This design was run with a modified .lib file in place of the original IHP SG13G2 PDK's. Gate delays, capacitances and power were changed (see the excerpt below), so these are not the results of the original IHP SG13G2. The PDK's .lef, .gds and wire RC files are unchanged.

## src/rtl/csa_accum_stream_if.sv

```systemverilog
// Handshake bundle for csa_accum_stream: input beat channel, frame abort,
// and the held result channel. Widths follow the block's parameters.
interface csa_accum_stream_if #(
   parameter int W     = 8,
   parameter int LANES = 2,
   parameter int BEATS = 5
);
   localparam int OW = W + $clog2(LANES * BEATS);
   localparam int CW = $clog2(BEATS + 1);

   logic                 clear;
   logic                 in_valid;
   logic                 in_ready;
   logic [LANES*W-1:0]   in_data;
   logic                 in_last;
   logic                 out_valid;
   logic                 out_ready;
   logic [OW-1:0]        out_sum;
   logic [CW-1:0]        out_beats;

   // Producer/consumer side (drives beats, accepts results)
   modport master (
      output clear, in_valid, in_data, in_last, out_ready,
      input  in_ready, out_valid, out_sum, out_beats
   );

   // Accumulator side
   modport slave (
      input  clear, in_valid, in_data, in_last, out_ready,
      output in_ready, out_valid, out_sum, out_beats
   );
endinterface

```

## src/rtl/csa_accum_stream.sv

```systemverilog
// Streaming multi-operand accumulator. Each accepted beat folds LANES
// operands into a carry-save pair (S, C) through a 3:2 compressor tree, so
// the per-beat path carries no ripple. A single carry-propagate add runs in
// a dedicated RESOLVE cycle, and the total is then held until taken.
module csa_accum_stream #(
   parameter int W     = 8,
   parameter int LANES = 2,
   parameter int BEATS = 5
) (
   input logic                clk,
   input logic                rst,
   csa_accum_stream_if.slave  bus
);
   localparam int OW = W + $clog2(LANES * BEATS);
   localparam int CW = $clog2(BEATS + 1);

   // Number of vectors still to be reduced after `lvl` compressor levels.
   function automatic int ops_at(input int lvl);
      int n;
      n = LANES + 2;
      for (int i = 0; i < lvl; i++) begin
         n = 2 * (n / 3) + n % 3;
      end
      return n;
   endfunction

   // Compressor levels needed to bring LANES+2 vectors down to two.
   function automatic int tree_depth();
      int n;
      int d;
      n = LANES + 2;
      d = 0;
      for (int i = 0; i < 64; i++) begin
         if (n > 2) begin
            n = 2 * (n / 3) + n % 3;
            d++;
         end
      end
      return d;
   endfunction

   localparam int DEPTH = tree_depth();

   typedef enum logic [1:0] {
      ST_ACCUM   = 2'd0,
      ST_RESOLVE = 2'd1,
      ST_OUT     = 2'd2
   } state_t;

   state_t          state_reg, state_next;
   logic [OW-1:0]   s_reg, s_next;
   logic [OW-1:0]   c_reg, c_next;
   logic [CW-1:0]   cnt_reg, cnt_next;
   logic [OW-1:0]   sum_reg, sum_next;
   logic [CW-1:0]   beats_reg, beats_next;

   logic [OW-1:0]   csa_s;
   logic [OW-1:0]   csa_c;

   // Wallace-style reduction: level 0 holds the zero-extended lanes plus the
   // running S and C; each later level groups its predecessor's vectors in
   // threes through full adders and passes any leftover one or two through.
   for (genvar gi = 0; gi <= DEPTH; gi++) begin : g_lvl
      localparam int N = ops_at(gi);
      logic [N-1:0][OW-1:0] v;

      if (gi == 0) begin : g_leaf
         for (genvar gj = 0; gj < LANES; gj++) begin : g_lane
            assign v[gj] = OW'(bus.in_data[gj*W +: W]);
         end
         assign v[LANES]   = s_reg;
         assign v[LANES+1] = c_reg;
      end else begin : g_node
         localparam int P = ops_at(gi - 1);
         localparam int G = P / 3;

         for (genvar gj = 0; gj < G; gj++) begin : g_fa
            logic [OW-1:0] a, b, c;
            assign a = g_lvl[gi-1].v[3*gj];
            assign b = g_lvl[gi-1].v[3*gj+1];
            assign c = g_lvl[gi-1].v[3*gj+2];
            // Carries move one place up; the bit shifted past OW is always
            // zero because the true total fits in OW bits.
            assign v[2*gj]   = a ^ b ^ c;
            assign v[2*gj+1] = ((a & b) | (a & c) | (b & c)) << 1;
         end

         for (genvar gj = 0; gj < P % 3; gj++) begin : g_pass
            assign v[2*G+gj] = g_lvl[gi-1].v[3*G+gj];
         end
      end
   end

   assign csa_s = g_lvl[DEPTH].v[0];
   assign csa_c = g_lvl[DEPTH].v[1];

   assign bus.in_ready  = (state_reg == ST_ACCUM);
   assign bus.out_valid = (state_reg == ST_OUT);
   assign bus.out_sum   = sum_reg;
   assign bus.out_beats = beats_reg;

   // State and datapath registers; reset returns everything to idle at once.
   always_ff @(posedge clk or posedge rst) begin
      if (rst) begin
         state_reg <= ST_ACCUM;
         s_reg     <= '0;
         c_reg     <= '0;
         cnt_reg   <= '0;
         sum_reg   <= '0;
         beats_reg <= '0;
      end else begin
         state_reg <= state_next;
         s_reg     <= s_next;
         c_reg     <= c_next;
         cnt_reg   <= cnt_next;
         sum_reg   <= sum_next;
         beats_reg <= beats_next;
      end
   end

   // Frame sequencing: accumulate beats, resolve once, hold the result;
   // a clear overrides whatever the current state would have done.
   always_comb begin
      state_next = state_reg;
      s_next     = s_reg;
      c_next     = c_reg;
      cnt_next   = cnt_reg;
      sum_next   = sum_reg;
      beats_next = beats_reg;

      case (state_reg)
         ST_ACCUM: begin
            if (bus.in_valid) begin
               s_next   = csa_s;
               c_next   = csa_c;
               cnt_next = cnt_reg + CW'(1);
               if (bus.in_last || (cnt_reg == CW'(BEATS - 1))) begin
                  state_next = ST_RESOLVE;
               end
            end
         end
         ST_RESOLVE: begin
            sum_next   = s_reg + c_reg;
            beats_next = cnt_reg;
            state_next = ST_OUT;
         end
         ST_OUT: begin
            if (bus.out_ready) begin
               s_next     = '0;
               c_next     = '0;
               cnt_next   = '0;
               state_next = ST_ACCUM;
            end
         end
         default: begin
            state_next = ST_ACCUM;
         end
      endcase

      if (bus.clear) begin
         s_next     = '0;
         c_next     = '0;
         cnt_next   = '0;
         sum_next   = sum_reg;
         beats_next = beats_reg;
         state_next = ST_ACCUM;
      end
   end
endmodule

```

## src/flat_wrapper.sv

```systemverilog
// flat-port wrapper written by rule: the top's interface ports become plain ports
module csa_accum_stream_flat 
#(
   parameter int W     = 8,
   parameter int LANES = 2,
   parameter int BEATS = 5
)
  (clk, rst, bus_clear, bus_in_valid, bus_in_data, bus_in_last, bus_out_ready, bus_in_ready, bus_out_valid, bus_out_sum, bus_out_beats);
  csa_accum_stream_if #(.W(W), .LANES(LANES), .BEATS(BEATS)) bus_i ();
  input logic clk;
  input logic rst;
  input wire logic [$bits(bus_i.clear)-1:0] bus_clear;
  input wire logic [$bits(bus_i.in_valid)-1:0] bus_in_valid;
  input wire logic [$bits(bus_i.in_data)-1:0] bus_in_data;
  input wire logic [$bits(bus_i.in_last)-1:0] bus_in_last;
  input wire logic [$bits(bus_i.out_ready)-1:0] bus_out_ready;
  output wire logic [$bits(bus_i.in_ready)-1:0] bus_in_ready;
  output wire logic [$bits(bus_i.out_valid)-1:0] bus_out_valid;
  output wire logic [$bits(bus_i.out_sum)-1:0] bus_out_sum;
  output wire logic [$bits(bus_i.out_beats)-1:0] bus_out_beats;
  assign bus_i.clear = bus_clear;
  assign bus_i.in_valid = bus_in_valid;
  assign bus_i.in_data = bus_in_data;
  assign bus_i.in_last = bus_in_last;
  assign bus_i.out_ready = bus_out_ready;
  assign bus_in_ready = bus_i.in_ready;
  assign bus_out_valid = bus_i.out_valid;
  assign bus_out_sum = bus_i.out_sum;
  assign bus_out_beats = bus_i.out_beats;
  csa_accum_stream #(.W(W), .LANES(LANES), .BEATS(BEATS)) u_core (.clk(clk), .rst(rst), .bus(bus_i));
endmodule
```

## config.mk

```make
export PLATFORM = ihp-sg13g2
export DESIGN_NAME = csa_accum_stream_flat
export DESIGN_NICKNAME = d
export VERILOG_FILES = /design/src/rtl/csa_accum_stream_if.sv /design/src/rtl/csa_accum_stream.sv /design/src/flat_wrapper.sv
export SDC_FILE = /design/constraint.sdc
export NUM_CORES = 1
export LEC_CHECK = 0
export BUFFER_PORTS_ARGS = -buffer_cell sg13g2_buf_2
export CAP_MARGIN = 20
export CORE_MARGIN = 20
export CORE_UTILIZATION = 58
export DETAILED_ROUTE_END_ITERATION = 8
export LIB_FILES = /design/modified/sg13g2_stdcell_typ_1p20V_25C.lib
export MAX_ROUTING_LAYER = Metal4
export PLACE_DENSITY = 0.8
export SLEW_MARGIN = 10
export SYNTH_ARGS = -nofsm -noshare
export SYNTH_HDL_FRONTEND = slang
export SYNTH_SLANG_ARGS = --single-unit
```

## constraint.sdc

```tcl
create_clock -name clk -period 2.8 [get_ports clk]
set_input_delay 0.42 -clock clk [delete_from_list [all_inputs] [get_ports clk]]
set_output_delay 0.42 -clock clk [all_outputs]
set_load 0.05 [all_outputs]
```

## ihp-sg13g2_excerpts/config.mk

```make
# Some lines of ihp-sg13g2/config.mk
# The design's config.mk overrides what is set with ?=.
export DONT_USE_CELLS += \
sg13g2_lgcp_1 \
sg13g2_sighold \
sg13g2_slgcp_1 \
sg13g2_dfrbp_2
export IO_PLACER_V ?= Metal2
export IO_PLACER_H ?= Metal3
export MIN_ROUTING_LAYER    ?= Metal2
export MAX_ROUTING_LAYER    ?= Metal5
```

## ihp-sg13g2_excerpts/tech.lef

```lef
# Some lines of ihp-sg13g2/lef/sg13g2_tech.lef
LAYER Metal2
  TYPE ROUTING ;
  DIRECTION VERTICAL ;
  PITCH 0.48 ;
  WIDTH 0.20 ;
END Metal2
LAYER Metal3
  TYPE ROUTING ;
  DIRECTION HORIZONTAL ;
  PITCH 0.42 ;
  WIDTH 0.20 ;
END Metal3
LAYER Metal4
  TYPE ROUTING ;
  DIRECTION VERTICAL ;
  PITCH 0.48 ;
  WIDTH 0.20 ;
END Metal4
LAYER Metal5
  TYPE ROUTING ;
  DIRECTION HORIZONTAL ;
  PITCH 0.42 ;
  WIDTH 0.20 ;
END Metal5
# Some lines of ihp-sg13g2/lef/sg13g2_stdcell.lef
SITE CoreSite
  CLASS CORE ;
  SIZE 0.48 BY 3.78 ;
END CoreSite
```

## ihp-sg13g2_excerpts/setRC.tcl

```tcl
# Some lines of ihp-sg13g2/setRC.tcl
# kohm/um and pF/um, for estimates until the routed wires are extracted.
set_layer_rc -layer Metal2 -resistance 2.53519E-03 -capacitance 1.69121E-04
set_layer_rc -layer Metal3 -resistance 1.54329E-03 -capacitance 1.82832E-04
set_layer_rc -layer Metal4 -resistance 6.31424E-04 -capacitance 1.66454E-04
set_layer_rc -layer Metal5 -resistance 6.84051E-04 -capacitance 8.57431E-05
set_wire_rc -signal -resistance 2.07259E-03 -capacitance 1.73072E-04
set_wire_rc -clock -resistance 2.48603E-03 -capacitance 1.44812E-04
```

## ihp-sg13g2_excerpts/modified/cells.lib

```liberty
/* Modified .lib (not the original IHP SG13G2 values) */
/* Excerpt of the modified library that the flow read. Cells: for some kinds of gate, the type with
   the most instances after synthesis (run 1). Some cells of the worst setup path after synthesis
   (run 1) are included. Some of that path's arcs have their delay table, with only the index points
   near the path's slews and loads. Of an arc's conditions, only those that set its delay on the
   path are kept. The other tables are samples, cut to their first index points. Everything else is
   left out. */
/* /design/modified/sg13g2_stdcell_typ_1p20V_25C.lib (modified) */
library (sg13g2_stdcell_typ_1p20V_25C) {
  delay_model : table_lookup;
  capacitive_load_unit (1,pf);
  leakage_power_unit : "1pW";
  time_unit : "1ns";
  voltage_unit : "1V";
  input_threshold_pct_fall : 50;
  input_threshold_pct_rise : 50;
  nom_voltage : 1.2;
  output_threshold_pct_fall : 50;
  output_threshold_pct_rise : 50;
  slew_lower_threshold_pct_fall : 20;
  slew_lower_threshold_pct_rise : 20;
  slew_upper_threshold_pct_fall : 80;
  slew_upper_threshold_pct_rise : 80;
  power_lut_template (POWER_7x7ds1) {
    variable_1 : input_transition_time;
    variable_2 : total_output_net_capacitance;
  }
  lu_table_template (TIMING_DELAY_7x7ds1) {
    variable_1 : input_net_transition;
    variable_2 : total_output_net_capacitance;
  }
  power_lut_template (passive_POWER_7x1ds1) {
    variable_1 : input_transition_time;
  }
  cell (sg13g2_a21oi_1) {
    area : 9.072;
    cell_leakage_power : 78.9891;
    pin (Y) {
      direction : "output";
      function : "!((A1*A2)+B1)";
      max_capacitance : 0.3;
      timing () {
        related_pin : "A1";
        timing_sense : negative_unate;
        timing_type : combinational;
        cell_rise (TIMING_DELAY_7x7ds1) {
          index_1 ("0.0186, 0.0966");
          index_2 ("0.001, 0.0234, 0.039");
          values ( \
            "0.0675507, 0.257332, 0.38698", \
            "0.104613, 0.304073, 0.434331" \
          );
        }
      }
    }
    pin (A1) {
      direction : "input";
      capacitance : 0.00322489;
    }
    pin (A2) {
      direction : "input";
      capacitance : 0.00326295;
    }
    pin (B1) {
      direction : "input";
      capacitance : 0.00307977;
    }
  }
  cell (sg13g2_and4_1) {
    area : 14.5152;
    cell_leakage_power : 173.176;
    pin (X) {
      direction : "output";
      function : "(A*B*C*D)";
      max_capacitance : 0.3;
      timing () {
        related_pin : "A";
        timing_sense : positive_unate;
        timing_type : combinational;
        cell_rise (TIMING_DELAY_7x7ds1) {
          index_1 ("0.0186, 0.0966");
          index_2 ("0.001, 0.0234, 0.039");
          values ( \
            "0.139953, 0.241879, 0.297928", \
            "0.176948, 0.279718, 0.335667" \
          );
        }
      }
    }
    pin (A) {
      direction : "input";
      capacitance : 0.00253565;
    }
    pin (B) {
      direction : "input";
      capacitance : 0.0026705;
    }
    pin (C) {
      direction : "input";
      capacitance : 0.00266557;
    }
    pin (D) {
      direction : "input";
      capacitance : 0.00267409;
    }
  }
  cell (sg13g2_buf_1) {
    area : 7.2576;
    cell_leakage_power : 143.412;
    pin (X) {
      direction : "output";
      function : "A";
      max_capacitance : 0.3;
      timing () {
        related_pin : "A";
        timing_sense : positive_unate;
        timing_type : combinational;
        cell_fall (TIMING_DELAY_7x7ds1) {
          index_1 ("0.0186, 0.0966, 0.174");
          index_2 ("0.001, 0.0234, 0.039");
          values ( \
            "0.0895871, 0.183415, 0.242716", \
            "0.145318, 0.241631, 0.301044", \
            "0.179216, 0.277889, 0.337487" \
          );
        }
      }
    }
    pin (A) {
      direction : "input";
      capacitance : 0.00203705;
    }
  }
  cell (sg13g2_dfrbpq_1) {
    area : 48.9888;
    cell_leakage_power : 336.941;
    pin (Q) {
      direction : "output";
      function : "IQ";
      max_capacitance : 0.3;
      timing () {
        related_pin : "CLK";
        timing_sense : non_unate;
        timing_type : rising_edge;
        cell_rise (TIMING_DELAY_7x7ds1) {
          index_1 ("0.0186, 0.0966");
          index_2 ("0.001, 0.0234, 0.039");
          values ( \
            "0.189138, 0.268083, 0.320495", \
            "0.234598, 0.314239, 0.366792" \
          );
        }
      }
    }
    pin (CLK) {
      direction : "input";
      capacitance : 0.00282507;
      internal_power () {
        rise_power (passive_POWER_7x1ds1) {
          index_1 ("0.0186, 0.0966");
          values ( \
            "0.0100526, 0.00970106" \
          );
        }
      }
    }
    pin (D) {
      direction : "input";
      capacitance : 0.00144801;
    }
    pin (RESET_B) {
      direction : "input";
      capacitance : 0.00518839;
    }
    ff (IQ,IQN) {
      clear : "RESET_B'";
      clocked_on : "CLK";
      next_state : "D";
    }
  }
  cell (sg13g2_inv_1) {
    area : 5.4432;
    cell_leakage_power : 53.5527;
    pin (Y) {
      direction : "output";
      function : "!(A)";
      max_capacitance : 0.3;
      timing () {
        related_pin : "A";
        timing_sense : negative_unate;
        timing_type : combinational;
        cell_rise (TIMING_DELAY_7x7ds1) {
          index_1 ("0.0186, 0.0966, 0.174");
          index_2 ("0.001, 0.0234");
          values ( \
            "0.0368108, 0.151965", \
            "0.0713018, 0.228008", \
            "0.0885321, 0.288244" \
          );
        }
      }
    }
    pin (A) {
      direction : "input";
      capacitance : 0.00358431;
    }
  }
  cell (sg13g2_mux2_1) {
    area : 18.144;
    cell_leakage_power : 251.266;
    pin (X) {
      direction : "output";
      function : "(!S*A0)+(S*A1)";
      max_capacitance : 0.3;
      timing () {
        related_pin : "A0";
        timing_sense : positive_unate;
        timing_type : combinational;
        cell_rise (TIMING_DELAY_7x7ds1) {
          index_1 ("0.0186, 0.0966, 0.174");
          index_2 ("0.001, 0.0234, 0.039");
          values ( \
            "0.118199, 0.223855, 0.290267", \
            "0.171331, 0.277485, 0.344041", \
            "0.207488, 0.314977, 0.381748" \
          );
        }
      }
    }
    pin (A0) {
      direction : "input";
      capacitance : 0.00336447;
    }
    pin (A1) {
      direction : "input";
      capacitance : 0.00349038;
    }
    pin (S) {
      direction : "input";
      capacitance : 0.00611088;
    }
  }
  cell (sg13g2_nand2_1) {
    area : 7.2576;
    cell_leakage_power : 98.3072;
    pin (Y) {
      direction : "output";
      function : "!(A*B)";
      max_capacitance : 0.3;
    }
    pin (A) {
      direction : "input";
      capacitance : 0.00279935;
    }
    pin (B) {
      direction : "input";
      capacitance : 0.00288878;
    }
  }
  cell (sg13g2_nand3_1) {
    area : 9.072;
    pin (Y) {
      direction : "output";
      function : "!(A*B*C)";
      max_capacitance : 0.3;
      timing () {
        related_pin : "C";
        timing_sense : negative_unate;
        timing_type : combinational;
        cell_fall (TIMING_DELAY_7x7ds1) {
          index_1 ("0.0186, 0.0966");
          index_2 ("0.001, 0.0234");
          values ( \
            "0.104015, 0.350374", \
            "0.150865, 0.407249" \
          );
        }
      }
    }
    pin (A) {
      direction : "input";
      capacitance : 0.00279338;
    }
    pin (B) {
      direction : "input";
      capacitance : 0.00291921;
    }
    pin (C) {
      direction : "input";
      capacitance : 0.00288979;
    }
  }
  cell (sg13g2_nor2_1) {
    area : 7.2576;
    cell_leakage_power : 79.6066;
    pin (Y) {
      direction : "output";
      function : "!(A+B)";
      max_capacitance : 0.3;
      timing () {
        related_pin : "B";
        timing_sense : negative_unate;
        timing_type : combinational;
        cell_rise (TIMING_DELAY_7x7ds1) {
          index_1 ("0.0966, 0.174");
          index_2 ("0.001, 0.0234");
          values ( \
            "0.0618174, 0.215379", \
            "0.0749147, 0.250636" \
          );
        }
      }
    }
    pin (A) {
      direction : "input";
      capacitance : 0.00310149;
    }
    pin (B) {
      direction : "input";
      capacitance : 0.00297744;
    }
  }
  cell (sg13g2_o21ai_1) {
    area : 9.072;
    cell_leakage_power : 116.509;
    pin (Y) {
      direction : "output";
      function : "!((A1+A2)*B1)";
      max_capacitance : 0.3;
      timing () {
        related_pin : "B1";
        timing_sense : negative_unate;
        timing_type : combinational;
        when : "(!A1 * A2)";
        cell_rise (TIMING_DELAY_7x7ds1) {
          index_1 ("0.0186, 0.0966, 0.174");
          index_2 ("0.001, 0.0234");
          values ( \
            "0.0503257, 0.199417", \
            "0.0959846, 0.282732", \
            "0.120024, 0.352224" \
          );
        }
      }
      internal_power () {
        related_pin : "B1";
        rise_power (POWER_7x7ds1) {
          index_1 ("0.0186, 0.0966");
          index_2 ("0.001, 0.0234");
          values ( \
            "0.0021922, 0.00285698", \
            "0.00199367, 0.00255146" \
          );
        }
      }
    }
    pin (A1) {
      direction : "input";
      capacitance : 0.00428187;
    }
    pin (A2) {
      direction : "input";
      capacitance : 0.00424256;
    }
    pin (B1) {
      direction : "input";
      capacitance : 0.00407623;
    }
  }
  cell (sg13g2_or2_1) {
    area : 9.072;
    cell_leakage_power : 130.98;
    pin (X) {
      direction : "output";
      function : "(A+B)";
      max_capacitance : 0.3;
    }
    pin (A) {
      direction : "input";
      capacitance : 0.00338219;
    }
    pin (B) {
      direction : "input";
      capacitance : 0.00314705;
    }
  }
  cell (sg13g2_or3_1) {
    area : 12.7008;
    pin (X) {
      direction : "output";
      function : "(A+B+C)";
      max_capacitance : 0.3;
      timing () {
        related_pin : "B";
        timing_sense : positive_unate;
        timing_type : combinational;
        cell_fall (TIMING_DELAY_7x7ds1) {
          index_1 ("0.0966, 0.174");
          index_2 ("0.001, 0.0234, 0.039");
          values ( \
            "0.256286, 0.379704, 0.442429", \
            "0.290557, 0.41657, 0.479708" \
          );
        }
      }
    }
    pin (A) {
      direction : "input";
      capacitance : 0.0035541;
    }
    pin (B) {
      direction : "input";
      capacitance : 0.00346285;
    }
    pin (C) {
      direction : "input";
      capacitance : 0.00329222;
    }
  }
  cell (sg13g2_xnor2_1) {
    area : 14.5152;
    cell_leakage_power : 155.814;
    pin (Y) {
      direction : "output";
      function : "!(A^B)";
      max_capacitance : 0.3;
      timing () {
        related_pin : "A";
        timing_sense : non_unate;
        timing_type : combinational;
        cell_rise (TIMING_DELAY_7x7ds1) {
          index_1 ("0.0186, 0.0966, 0.174");
          index_2 ("0.001, 0.0234");
          values ( \
            "0.0919294, 0.315041", \
            "0.138475, 0.369405", \
            "0.16739, 0.41636" \
          );
        }
      }
      internal_power () {
        related_pin : "B";
        rise_power (POWER_7x7ds1) {
          index_1 ("0.0186, 0.0966");
          index_2 ("0.001, 0.0234");
          values ( \
            "0.0102615, 0.0102189", \
            "0.00982654, 0.0100299" \
          );
        }
      }
    }
    pin (A) {
      direction : "input";
      capacitance : 0.00607153;
    }
    pin (B) {
      direction : "input";
      capacitance : 0.00549537;
    }
  }
}
```

# results with the modified .lib
* Word level (Yosys, flattened, before mapping)
Index checks and enable logic that the tools add are counted.
Cells by class: eq/ne operators 6, reduce and logical (&&, ||, !) cells 6, muxes and demuxes 16, add/subtract/negate cells 2, bitwise operators 15
Operator list (count):
- 2-to-1 mux 12 bit | 5
- case mux 12 bit (2 select lines) | 2
- OR 11 bit | 4
- bitwise AND 11 bit | 3
- bitwise XOR 12 bit | 2
- bitwise AND 8 x 11 -> 11 bit | 2
- adder 12 bit | 1
- bitwise XOR 8 x 12 -> 12 bit | 1
- 2-to-1 mux 3 bit | 3
- bitwise AND 8 bit | 1
- 2-to-1 mux 2 bit | 4
- bitwise XOR 8 bit | 1
- inequality test 3 bit, second input constant | 2
- case mux 2 bit (3 select lines) | 1
- case mux 3 bit (2 select lines) | 1
- AND reduction 3 bit | 2
- adder 3 x 1 -> 3 bit, second input constant | 1
- equality test 3 bit, second input constant | 1
- inequality test 3 x 2 -> 1 bit, second input constant | 1
- nonzero test 3 bit | 1
- equality test 2 x 1 -> 1 bit, second input constant | 1
- equality test 2 bit, second input constant | 1
- logical NOT 2 bit | 1
- AND reduction 2 bit | 1
- other kinds (2) | 2
Word-level totals: logic and storage cells 51, input port bits 22, output and inout port bits 17, bits in registers 44

* Depth between registers and ports, before layout
Gate-level depths: netlist (run 1).
depth after elaboration 9, gate-level depth with buffers 8, mapped depth without buffers 6

* Least setup slack after synthesis (run 1)
Ideal clock, no wire load.
path type input-to-reg, start input port bus_clear, end register u_core.s_reg[8] (netlist: u_core.g_lvl[1].g_node.g_fa[0].c[8]), arrival 1.688 ns, setup time 0.188 ns, path slack 0.924 ns, buffers on the path 3, required time 2.612 ns, stages on the path 7, cells stage by stage buf_1 nor2_1 nand3_1 buf_1 buf_1 or3_1 o21ai_1
On the way: longest elaborated chain between the ends 2, elaborated cells on any way between the ends 5, those cells by class eq/ne (2); mux (1); reduce/logical (2)
Ends and longest elaborated chain:
- from (decl) | line flat_wrapper.sv:12 | input wire logic [$bits(bus_i.clear)-1:0] bus_clear;
- inequality test 3 bit (no source line) or nonzero test 3 bit (tied branches)
- AND reduction 3 bit (no source line)
- to (signal assigned) | line csa_accum_stream.sv:113 | s_reg <= s_next;
- to (decl) | line csa_accum_stream.sv:51 | logic [OW-1:0] s_reg, s_next;
Parallel ways exist; a longest one is shown, timed or not. A chain may end at the register's enable or synchronous reset.

* Worst setup path in the final report (run 1)
start register u_core.c_reg[2], end register u_core.sum_reg[6] (netlist: u_core.bus.out_sum[6])
On the way: longest elaborated chain between the ends 1
Ends and longest elaborated chain:
- from (decl) | line csa_accum_stream.sv:52 | logic [OW-1:0] c_reg, c_next;
- from (signal assigned) | line csa_accum_stream.sv:114 | c_reg <= c_next;
- adder 12 bit | line csa_accum_stream.sv:143 | sum_next = s_reg + c_reg;
- to (signal assigned) | line csa_accum_stream.sv:116 | sum_reg <= sum_next;
- to (decl) | line csa_accum_stream.sv:54 | logic [OW-1:0] sum_reg, sum_next;
No other way between the ends.

* Cells and area after synthesis (run 1), for the excerpt's cell types
Cells by type:
- dfrbpq_1 | count 42, area of all instances 2057.5 um2
- o21ai_1 | count 41, area of all instances 372.0 um2
- nand2_1 | count 38, area of all instances 275.8 um2
- nor2_1 | count 38, area of all instances 275.8 um2
- xnor2_1 | count 36, area of all instances 522.5 um2
- a21oi_1 | count 24, area of all instances 217.7 um2
- buf_1 | count 12, area of all instances 87.1 um2
- inv_1 | count 10, area of all instances 54.4 um2
- mux2_1 | count 5, area of all instances 90.7 um2
- nand3_1 | count 4, area of all instances 36.3 um2
- or2_1 | count 3, area of all instances 27.2 um2
- or3_1 | count 2, area of all instances 25.4 um2
- and4_1 | count 1, area of all instances 14.5 um2
- other types (13) | count 47, area of all instances 598.6 um2
- total | count 303, area of all instances 4655.6 um2

* Cell delays on the worst setup path before layout (run 1)
Ideal clock, no wire load.
Launch: path type input-to-reg, arrival at the input port 0.4200 ns
Arc by arc:
- buf_1 | pins A->X, edge in and out fall->fall, slew at the input 0.0000 ns, output load 0.0209 pF, arc delay 0.1592 ns
- nor2_1 | pins B->Y, edge in and out fall->rise, slew at the input 0.1230 ns, output load 0.0060 pF, arc delay 0.1023 ns
- nand3_1 | pins C->Y, edge in and out rise->fall, slew at the input 0.0903 ns, output load 0.0020 pF, arc delay 0.1586 ns
- buf_1 | pins A->X, edge in and out fall->fall, slew at the input 0.1020 ns, output load 0.0132 pF, arc delay 0.2002 ns
- buf_1 | pins A->X, edge in and out fall->fall, slew at the input 0.0878 ns, output load 0.0303 pF, arc delay 0.2612 ns
- or3_1 | pins B->X, edge in and out fall->fall, slew at the input 0.1712 ns, output load 0.0040 pF, arc delay 0.3060 ns
- o21ai_1 | pins B1->Y, edge in and out fall->rise, slew at the input 0.0641 ns, output load 0.0014 pF, arc delay 0.0803 ns
End of the path: arrival 1.6878 ns, required time 2.6122 ns, path slack 0.9244 ns

# results with the modified .lib
==> flow_metrics.py, run 1 <==
metrics = {
    "pwr": {
        "pwr-share-clk_pct": 18.8,
        "p_leak_nw": 137,
        "power_switching_mw": 0.399,
        "ir_drop_uv": 8930,
        "p_comb_share_pct": 23.0,
        "p_int_mw": 1.11,
        "pwr-share-seq_pct": 58.1,
        "p_per_area_nw_per_um2": 290,
        "swShare_pct": 26.5,
    },
    "worst_setup_path": {
        "cp_slowest_stage_delay_ps": 350,
        "arrival_ps": 2330,
        "cp_num_buf_inv": 0,
        "slowest_stage": "dfrbpq_1",
        "r2r_end": "u_core.bus.out_sum[6]$_DFFE_PP0P_",
        "r2r_start": "u_core.c_reg[2]$_DFFE_PP0P_",
        "critPathLaunchType": "register",
        "worstPathCellList": "a22oi_1, o21ai_1, a21oi_2, o21ai_1, xnor2_1, o21ai_1",
        "crit_type": "reg2reg",
        "path_common_cell": "o21ai_1",
        "endpoint": "u_core.bus.out_sum[6]$_DFFE_PP0P_",
        "required_ps": 3070,
        "worstSetupPathDepth": 6,
        "crit_family": "compound AO/OA/AOI/OAI gates",
        "r2r_setup_slack_ps": 740,
        "end_kind": "register",
        "startpoint": "u_core.c_reg[2]$_DFFE_PP0P_",
        "reg2reg_depth": 6,
        "cp_max_fo": 6,
    },
    "timing": {
        "fin_ws_ps": 743,
        "fin_skew_ps": 8.43,
        "fmax_ghz": 0.486,
        "finalSetupViolCount": 0,
        "post-route-period-util_pct": 73.5,
        "grt_setup_unrepaired": "false",
        "timing.slew.headroom_pct": 72.9,
        "slew_viol_final": 0,
        "period_minus_slack_ps": 2060,
        "worstMarginPinSlew_ps": 680,
        "setup_tns_ps": 0,
        "hold_viol_final": 0,
        "drv_fanout": 0,
    },
    "clocking": {
        "clock_latency_ps": 420,
        "cts.sinks": 42,
        "ctsRootBufferMaster": "buf_4",
        "cts_resized": 0,
        "holdBufCountCts": 0,
        "cts_setup_buffers": 0,
        "cts_tree": "done",
        "cts_made_buffers": 9,
        "clk_pin_slew_ps": 80,
        "clockBufferDepth": 2,
        "htreeDepth": 3,
    },
    "die": {
        "ios": 39,
        "core_area_um2": 7420,
        "die_h_um": 130,
        "placementRows": 22,
        "die_w_um": 130,
        "die_area_um2": 16800,
        "start_util_pct": 62.7,
        "tap_cells": 0,
    },
    "global_routing": {
        "first_global_vias": 2094,
        "grt.total_usage_pct": 9.08,
        "grt-ovfl-total": 0,
        "grt_pass1_wl_um": 12100,
        "grt_max_degree": 9,
        "grt_antenna_before_repair": 0,
    },
    "synthesis": {
        "netlist_instances": 303,
        "ys_warn_count": 1,
        "yosys_register_bits": 42,
        "yosysUniqueCellTypes": 26,
        "synth_top_area_share_pct": 44.2,
        "yosys.area.top_type": "dfrbpq_1",
        "ys_seq_area_share_pct": 44.2,
        "yosys-top-cells-area": "dfrbpq_1 44%, xnor2_1 11%, o21ai_1 8.0%",
        "syn-num-nets": 325,
        "syn_area_per_cell_um2": 15.4,
        "syn_area_um2": 4660,
    },
    "detailed_routing": {
        "vias": 2056,
        "dr_wl_metal3_um": 3220,
        "remaining_drc_errors": 0,
        "antenna_left": 0,
        "viasPerCell": 5.78,
        "wire_per_inst_um": 20.9,
        "dr.first_iter.drc_count": 114,
        "firstDrtPassIters": 4,
        "metal2Wirelength_um": 4150,
        "wirelength_um": 7450,
        "routed-wl-metal4_um": 82,
    },
    "place": {
        "place_area_um2": 4980,
        "hpwlAfterDp_um": 5830,
        "io_buffers": 38,
        "dp_slack_ps": 605,
        "gp_congestion": 0.595,
    },
    "worst_hold_path": {
        "min_path_cells": 3,
        "min_path_type": "in2reg",
    },
    "cells_and_area": {
        "area_delta_synth_final_pct": 11.6,
        "stdcell_area_um2": 5200,
        "drive_gt1_share_pct": 16.6,
        "nets": 374,
        "antennaDiodeCount": 0,
    },
    "job": {
        "maxCapViolations": 0,
    },
    "status": {
        "outcome": "complete, no violations",
    },
}
[stage by stage]
step	utilization [%]	power (mW)	hold slack [ps]	cells
2_1_floorplan	-	1.16	398	303
3_3_place_gp	67.1	1.23	407	341
3_5_place_dp	67.1	1.24	419	341
4_1_cts	70.0	1.51	233	356
5_1_grt	70.0	1.57	221	356
6_report	70.0	1.51	249	356
[area by class of cell]
type	instances	area (um2)
multi-input cells	232	2360
fillers	352	2230
flip-flops and latches	42	2060
repair buffers	57	503
clock buffers	15	218
inverters	10	54.4
[worst min-delay path: cells and delay by family]
family | cells | cell delay (ps)
buffers and inverters | 1 | 100
AOI/OAI and AO/OA | 1 | 80
and+or+nand+nor | 1 | 40
[worst min path at each step]
stage	end	slack [ps]	from
6_report	u_core.state_reg[0]$_DFFE_PP0P_	250	bus_in_last
5_1_grt	u_core.state_reg[1]$_DFFE_PP0P_	220	bus_clear
4_1_cts	u_core.state_reg[1]$_DFFE_PP0P_	230	bus_clear
3_5_place_dp	u_core.bus.out_sum[1]$_DFFE_PP0P_	420	u_core.bus.out_sum[1]$_DFFE_PP0P_
3_3_place_gp	u_core.bus.out_sum[3]$_DFFE_PP0P_	410	u_core.bus.out_sum[3]$_DFFE_PP0P_
2_1_floorplan	u_core.state_reg[0]$_DFFE_PP0P_	400	u_core.cnt_reg[2]$_DFFE_PP0P_
[metal layers]
| metal | GRT usage (%) | share of wire, % |
|---|---|---|
| Metal5 | - | 0 |
| Metal3 | 10.1 | 43 |
| Metal4 | 0.115 | 1.1 |
| Metal2 | 16.7 | 56 |
[synthesized netlist by cell type]
cell type	count
or2_1	3
a21oi_1	24
a21oi_2	2
buf_1	12
dfrbpq_1	42
nor3_1	3
and2_1	1
nand2b_1	3
and4_1	1
nand2_1	38
buf_2	5
o21ai_1	41
mux2_1	5
a22oi_1	3
xor2_1	12
inv_1	10
or3_1	2
xnor2_1	36
nor3_2	1
buf_8	2
nor2_1	38
nor4_1	1
a21o_1	10
a221oi_1	3
nor2b_1	1
nand3_1	4
[cell usage in the layout (no fill, tap or decap)]
cell,Yosys,routed
mux2_1,5,5
dfrbpq_1,42,42
nand2b_1,3,3
buf_8,2,1
buf_1,12,16
nand2_1,38,38
xor2_1,12,12
or2_1,3,3
nor3_2,1,1
nor2_1,38,38
a21oi_2,2,2
xnor2_1,36,36
nand3_1,4,4
nor2b_1,1,1
or3_1,2,2
buf_2,5,40
nor4_1,1,1
o21ai_1,41,41
and2_1,1,1
a21oi_1,24,24
and4_1,1,1
inv_1,10,10
nor3_1,3,3
a221oi_1,3,3
a21o_1,10,10
a22oi_1,3,3
buf_4,0,15
[power by group through the flow]
stage	registers [mW]	clock network, mW	logic (mW)
5_1_grt	0.883	0.314	0.376
2_1_floorplan	0.944	0	0.216
4_1_cts	0.877	0.290	0.348
3_3_place_gp	0.892	0	0.340
3_5_place_dp	0.893	0	0.347
6_report	0.875	0.284	0.347
[kinds of logic (layout without fill, tap and decap cells)]
logic type                count (synthesis)  after routing  share of synthesized area (%)
xor gates and xnor gates                 48             48                           15.0
DFF                                      42             42                           44.2
muxes                                     5              5                           1.95
buffers and inverters                    29             82                           5.03
AOI/OAI and AO/OA                        83             83                           17.7
and+or+nand+nor                          96             96                           16.2
(Power assumes the default switching activity.)
==> inputs of run 2 (changes only) <==
clock period = 2.13 ns   (was 2.8 ns; I/O delays follow)
# results with the modified .lib
==> run 2 against run 1 <==
Net effect: worst hold slack worse by 110 ps; die area stayed put; maximum frequency up 8.2%; register-to-register slack got worse by 510 ps; critical path type unchanged.
==> flow_metrics.py, run 2 (synthesized netlist as in run 1, its figures left out) <==
metrics = {
    "worst_setup_path": {
        "crit_type": "reg2reg",
        "cp_max_fo": 7,
        "slowest_stage": "o21ai_1",
        "required_ps": 2360,
        "worstPathCellList": "a22oi_1, o21ai_1, a221oi_1, nor3_2, nand2_1, a221oi_1",
        "critPathLaunchType": "register",
        "crit_family": "compound AO/OA/AOI/OAI gates",
        "cp_num_buf_inv": 0,
        "startpoint": "u_core.c_reg[3]$_DFFE_PP0P_",
        "r2r_start": "u_core.c_reg[3]$_DFFE_PP0P_",
        "end_kind": "register",
        "cp_slowest_stage_delay_ps": 330,
        "arrival_ps": 2130,
        "path_common_cell": "a221oi_1",
    },
    "detailed_routing": {
        "wire_per_inst_um": 21.3,
        "vias": 2097,
        "highest_layer": "Metal4",
        "metal2Wirelength_um": 4310,
        "wirelength_um": 7740,
        "remaining_drc_errors": 0,
        "firstDrtPassIters": 4,
        "antenna_left": 0,
        "routed-wl-metal4_um": 203,
        "dr.first_iter.drc_count": 94,
        "viasPerCell": 5.78,
        "dr_wl_metal3_um": 3230,
    },
    "timing": {
        "worstMarginPinSlew_ps": 449,
        "period_minus_slack_ps": 1900,
        "hold_ws_ps": 138,
        "fin_skew_ps": 13.2,
        "grt_setup_unrepaired": "false",
        "fin_ws_ps": 228,
        "fmax_ghz": 0.526,
        "post-route-period-util_pct": 89.3,
        "drv_fanout": 0,
        "finalSetupViolCount": 0,
        "setup_tns_ps": 0,
        "timing.slew.headroom_pct": 82.1,
        "slew_viol_final": 0,
        "hold_viol_final": 0,
    },
    "pwr": {
        "p_leak_nw": 131,
        "power_switching_mw": 0.531,
        "pwr-share-seq_pct": 58.0,
        "ir_drop_uv": 2690,
        "p_comb_share_pct": 23.2,
        "p_int_mw": 1.46,
        "pwr-share-clk_pct": 18.9,
        "swShare_pct": 26.7,
        "p_per_area_nw_per_um2": 377,
    },
    "global_routing": {
        "grt_max_degree": 9,
        "grt.total_usage_pct": 9.15,
        "grt-ovfl-total": 0,
        "first_global_vias": 2099,
        "grt_antenna_before_repair": 0,
        "grt_pass1_wl_um": 12300,
    },
    "die": {
        "core_area_um2": 7420,
        "tap_cells": 0,
        "start_util_pct": 62.7,
        "die_w_um": 130,
        "placementRows": 22,
        "die_area_um2": 16800,
        "ios": 39,
        "die_h_um": 130,
    },
    "cells_and_area": {
        "drive_gt1_share_pct": 18.5,
        "mostFrequentLayoutCells": "44 x buf_2, 41 x o21ai_1, 39 x dfrbpq_1, 38 x nand2_1, 38 x nor2_1",
        "postLayoutCoreUtil_pct": 71.1,
        "area_delta_synth_final_pct": 13.3,
        "nFillCells": 373,
        "antennaDiodeCount": 0,
        "nets": 381,
        "mostFrequentLayoutCell": "buf_2",
        "stdcell_count": 363,
    },
    "worst_hold_path": {
        "min_path_type": "in2reg",
        "worst_hold_startpoint": "bus_in_last",
    },
    "job": {
        "maxCapViolations": 0,
    },
    "clocking": {
        "ctsRootBufferMaster": "buf_4",
        "clk_pin_slew_ps": 80,
        "clockBufferDepth": 2,
        "cts.sinks": 42,
        "clock_latency_ps": 420,
        "cts_made_buffers": 9,
        "cts_tree": "done",
        "holdBufCountCts": 0,
        "htreeDepth": 3,
    },
    "place": {
        "io_buffers": 38,
        "dpl.cell_count": 345,
        "gp_congestion": 0.600,
        "dp_slack_ps": 209,
        "hpwlAfterDp_um": 6130,
    },
    "status": {
        "outcome": "complete, no violations",
    },
}
-- run 2: power groups by stage --
stage | clock network (mW) | logic, mW | registers (mW)
finish | 0.375 | 0.462 | 1.15
floorplan | 0 | 0.284 | 1.24
global placement | 0 | 0.452 | 1.17
detailed placement | 0 | 0.464 | 1.18
CTS | 0.381 | 0.466 | 1.15
global route | 0.413 | 0.504 | 1.16
-- run 2: path summary, 6_finish.rpt --
| check | slack (ps) | endpoint | cells past startpoint |
|---|---|---|---|
| max | 230 | u_core.bus.out_sum[11]$_DFFE_PP0P_ | 6 |
| min | 140 | u_core.state_reg[0]$_DFFE_PP0P_ | 3 |
| max reg2reg | 230 | u_core.bus.out_sum[11]$_DFFE_PP0P_ | 6 |
| min reg2reg | 440 | u_core.bus.out_beats[0]$_DFFE_PP0P_ | 1 |
| max in group asynchronous | 1020 | u_core.g_lvl[1].g_node.g_fa[0].c[5]$_DFFE_PP0P_ | 4 |
| min in group asynchronous | 490 | u_core.state_reg[1]$_DFFE_PP0P_ | 2 |
-- run 2: cell type report --
cell class / count / area (um2) / area share [%]
inverters: 10 / 54.4 / 1.03
clock buffers: 15 / 218 / 4.13
repair buffers: 64 / 577 / 10.9
flip-flops and latches: 42 / 2060 / 39.1
multi-input cells: 232 / 2360 / 44.8
-- run 2: metal layers --
layer   track usage, %  vias up
Metal5               -        -
Metal1               -     1159
Metal3            10.1       37
Metal4           0.144        0
Metal2            16.9      901
-- run 2: worst reg2reg max path, stage delays in order (launching register included) --
cell	delay, ps
dfrbpq_2	300
a22oi_1	210
o21ai_1	330
a221oi_1	250
nor3_2	230
nand2_1	170
a221oi_1	230
-- run 2: timing repair --
action / in CTS / in global routing
setup endpoints to repair: 0 / 3
setup buffers: 0 / 3
resized for setup: 0 / 3
-- run 2: through the flow --
step / total power [mW] / cell area [um2]
after floorplan: 1.53 / 4660
after global placement: 1.62 / 5030
after detailed placement: 1.64 / 5030
after CTS: 2.00 / 5250
after global routing: 2.08 / 5280
final: 1.99 / 5280
==> inputs of run 3 (changes only) <==
GPL_TIMING_DRIVEN = 0   (was default)
# results with the modified .lib
==> run 3 against run 2 <==
Net effect: combinational power increased by 7.8%; register-to-register slack got worse by 130 ps; first-iteration DRC count decreased by 12%; maximum frequency decreased by 6.4%; wire length increased by 5.4%; setup slack got worse by 130 ps; sequential share of layout area decreased by 0.74 points; sequential power about the same; total power increased by 0.78%; worst hold slack improved by 24 ps; critical path depth increased by 2.
==> flow_metrics.py, run 3 (synthesized netlist as in run 1, its figures left out) <==
metrics = {
    "global_routing": {
        "grt.total_usage_pct": 9.62,
        "grt_antenna_before_repair": 0,
        "grt-ovfl-total": 0,
        "first_global_vias": 2158,
        "grt_pass1_wl_um": 12800,
        "grt_max_degree": 9,
    },
    "job": {
        "maxCapViolations": 0,
    },
    "worst_setup_path": {
        "crit_type": "reg2reg",
        "r2r_setup_slack_ps": 100,
        "required_ps": 2380,
        "slowest_stage": "dfrbpq_1",
        "crit_family": "buffers and inverters",
        "cp_slowest_stage_delay_ps": 320,
        "cp_max_fo": 8,
        "arrival_ps": 2280,
        "r2r_start": "u_core.state_reg[0]$_DFFE_PP0P_",
        "cp_num_buf_inv": 4,
        "end_kind": "register",
        "reg2reg_depth": 8,
        "worstPathCellList": "inv_1, nand3_1, buf_1, buf_1, buf_4, nor2_1, o21ai_1, o21ai_1",
        "startpoint": "u_core.state_reg[0]$_DFFE_PP0P_",
        "r2r_end": "u_core.g_lvl[1].g_node.g_fa[0].c[11]$_DFFE_PP0P_",
        "critPathLaunchType": "register",
    },
    "timing": {
        "finalSetupViolCount": 0,
        "fmax_ghz": 0.492,
        "timing.slew.headroom_pct": 67.0,
        "drv_fanout": 0,
        "post-route-period-util_pct": 95.4,
        "fin_ws_ps": 97.4,
        "period_minus_slack_ps": 2030,
        "worstMarginPinSlew_ps": 828,
        "hold_ws_ps": 162,
        "slew_viol_final": 0,
        "fin_skew_ps": 10.3,
        "hold_viol_final": 0,
    },
    "clocking": {
        "cts_tree": "done",
        "clk_pin_slew_ps": 80,
        "htreeDepth": 3,
        "holdBufCountCts": 0,
        "clock_latency_ps": 410,
        "cts_made_buffers": 9,
        "cts.sinks": 42,
        "clockBufferDepth": 2,
        "ctsRootBufferMaster": "buf_4",
    },
    "detailed_routing": {
        "firstDrtPassIters": 4,
        "vias": 2117,
        "wire_per_inst_um": 21.8,
        "remaining_drc_errors": 0,
        "antenna_left": 0,
        "dr.first_iter.drc_count": 83,
        "wirelength_um": 8160,
        "viasPerCell": 5.65,
    },
    "die": {
        "core_area_um2": 7420,
        "die_area_um2": 16800,
        "die_w_um": 130,
        "tap_cells": 0,
        "placementRows": 22,
        "die_h_um": 130,
        "ios": 39,
        "start_util_pct": 62.7,
    },
    "worst_hold_path": {
        "min_path_type": "in2reg",
        "worst_hold_startpoint": "bus_in_last",
        "whs_endpoint": "u_core.state_reg[0]$_DFFE_PP0P_",
        "min_path_cells": 3,
    },
    "place": {
        "dpl.cell_count": 355,
        "dp_slack_ps": -201,
        "hpwlAfterDp_um": 6250,
        "gp_congestion": 0.595,
        "io_buffers": 37,
    },
    "pwr": {
        "p_comb_share_pct": 24.8,
        "p_int_mw": 1.47,
        "swShare_pct": 27.0,
        "power_switching_mw": 0.541,
        "p_leak_nw": 130,
        "ir_drop_uv": 3680,
        "pwr-share-seq_pct": 56.2,
        "p_total_mw": 2.01,
        "pwr-share-clk_pct": 19.0,
        "p_per_area_nw_per_um2": 374,
    },
    "status": {
        "outcome": "complete, no violations",
    },
    "cells_and_area": {
        "area_delta_synth_final_pct": 15.3,
        "mostFrequentLayoutCells": "45 x buf_2, 41 x o21ai_1, 41 x dfrbpq_1, 38 x nand2_1, 38 x nor2_1",
        "stdcell_count": 375,
        "postLayoutCoreUtil_pct": 72.3,
        "drive_gt1_share_pct": 17.9,
        "mostFrequentLayoutCell": "buf_2",
        "nets": 393,
        "antennaDiodeCount": 0,
    },
}
run 3: cell count changes in the layout (fill, tap and decap cells not counted):
| cell | change |
|---|---|
| dfrbpq_2 | -2 |
| dfrbpq_1 | +2 |
| buf_2 | +1 |
| buf_1 | +10 |
| buf_4 | +1 |
run 3: worst max path at each step:
stage | end | slack, ps | cells after the start
3_5_place_dp | u_core.cnt_reg[1]$_DFFE_PP0P_ | -200 | 8
2_1_floorplan | u_core.bus.out_beats[0]$_DFFE_PP0P_ | 170 | 1
4_1_cts | u_core.c_reg[2]$_DFFE_PP0P_ | 10 | 7
3_3_place_gp | u_core.g_lvl[1].g_node.g_fa[0].c[3]$_DFFE_PP0P_ | -440 | 2
5_1_grt | u_core.g_lvl[1].g_node.g_fa[0].c[11]$_DFFE_PP0P_ | -40 | 8
6_report | u_core.g_lvl[1].g_node.g_fa[0].c[11]$_DFFE_PP0P_ | 100 | 8
run 3: final cells by class:
| cell class | instances | area, um2 |
|---|---|---|
| buffer | 19 | 180 |
| clock buffer | 15 | 218 |
| fill | 350 | 2060 |
| inverter | 10 | 54.4 |
| multi-input combinational | 232 | 2360 |
| sequential | 42 | 2060 |
| timing repair buffer | 57 | 494 |
run 3: tightest hold or removal path: stages:
cell and delay, ps:
buf_2 100, a21oi_1 80, nor2_1 50
run 3: what timing repair did:
| action | in CTS | in global routing |
|---|---|---|
| pin swaps | 0 | 6 |
| resized for setup | 2 | 4 |
| endpoints found under the setup margin | 8 | 22 |
| setup buffers | 0 | 5 |
run 3: through the flow:
stage               cell area (um2)  setup TNS [ps]
detailed placement             5100           -2290
CTS                            5320               0
floorplan                      4660               0
finish                         5370               0
global placement               4990          -18090
global route                   5370           -45.7
run 3: metal layers:
layer / share of wire [%] / track usage, % / routed length [um] / up-vias
Metal2: 55 / 17.1 / 4460 / 919
Metal1: - / - / - / 1178
Metal4: 1.2 / 0.144 / 96 / 0
Metal3: 44 / 11.1 / 3600 / 20
Metal5: 0 / - / 0 / -
run 3: power by group through the flow:
stage,sequential [mW],combinational (mW),clock [mW]
floorplan,1.24,0.284,0
global placement,1.15,0.477,0
detailed placement,1.15,0.494,0
CTS,1.13,0.497,0.389
global route,1.14,0.540,0.418
finish,1.13,0.498,0.381
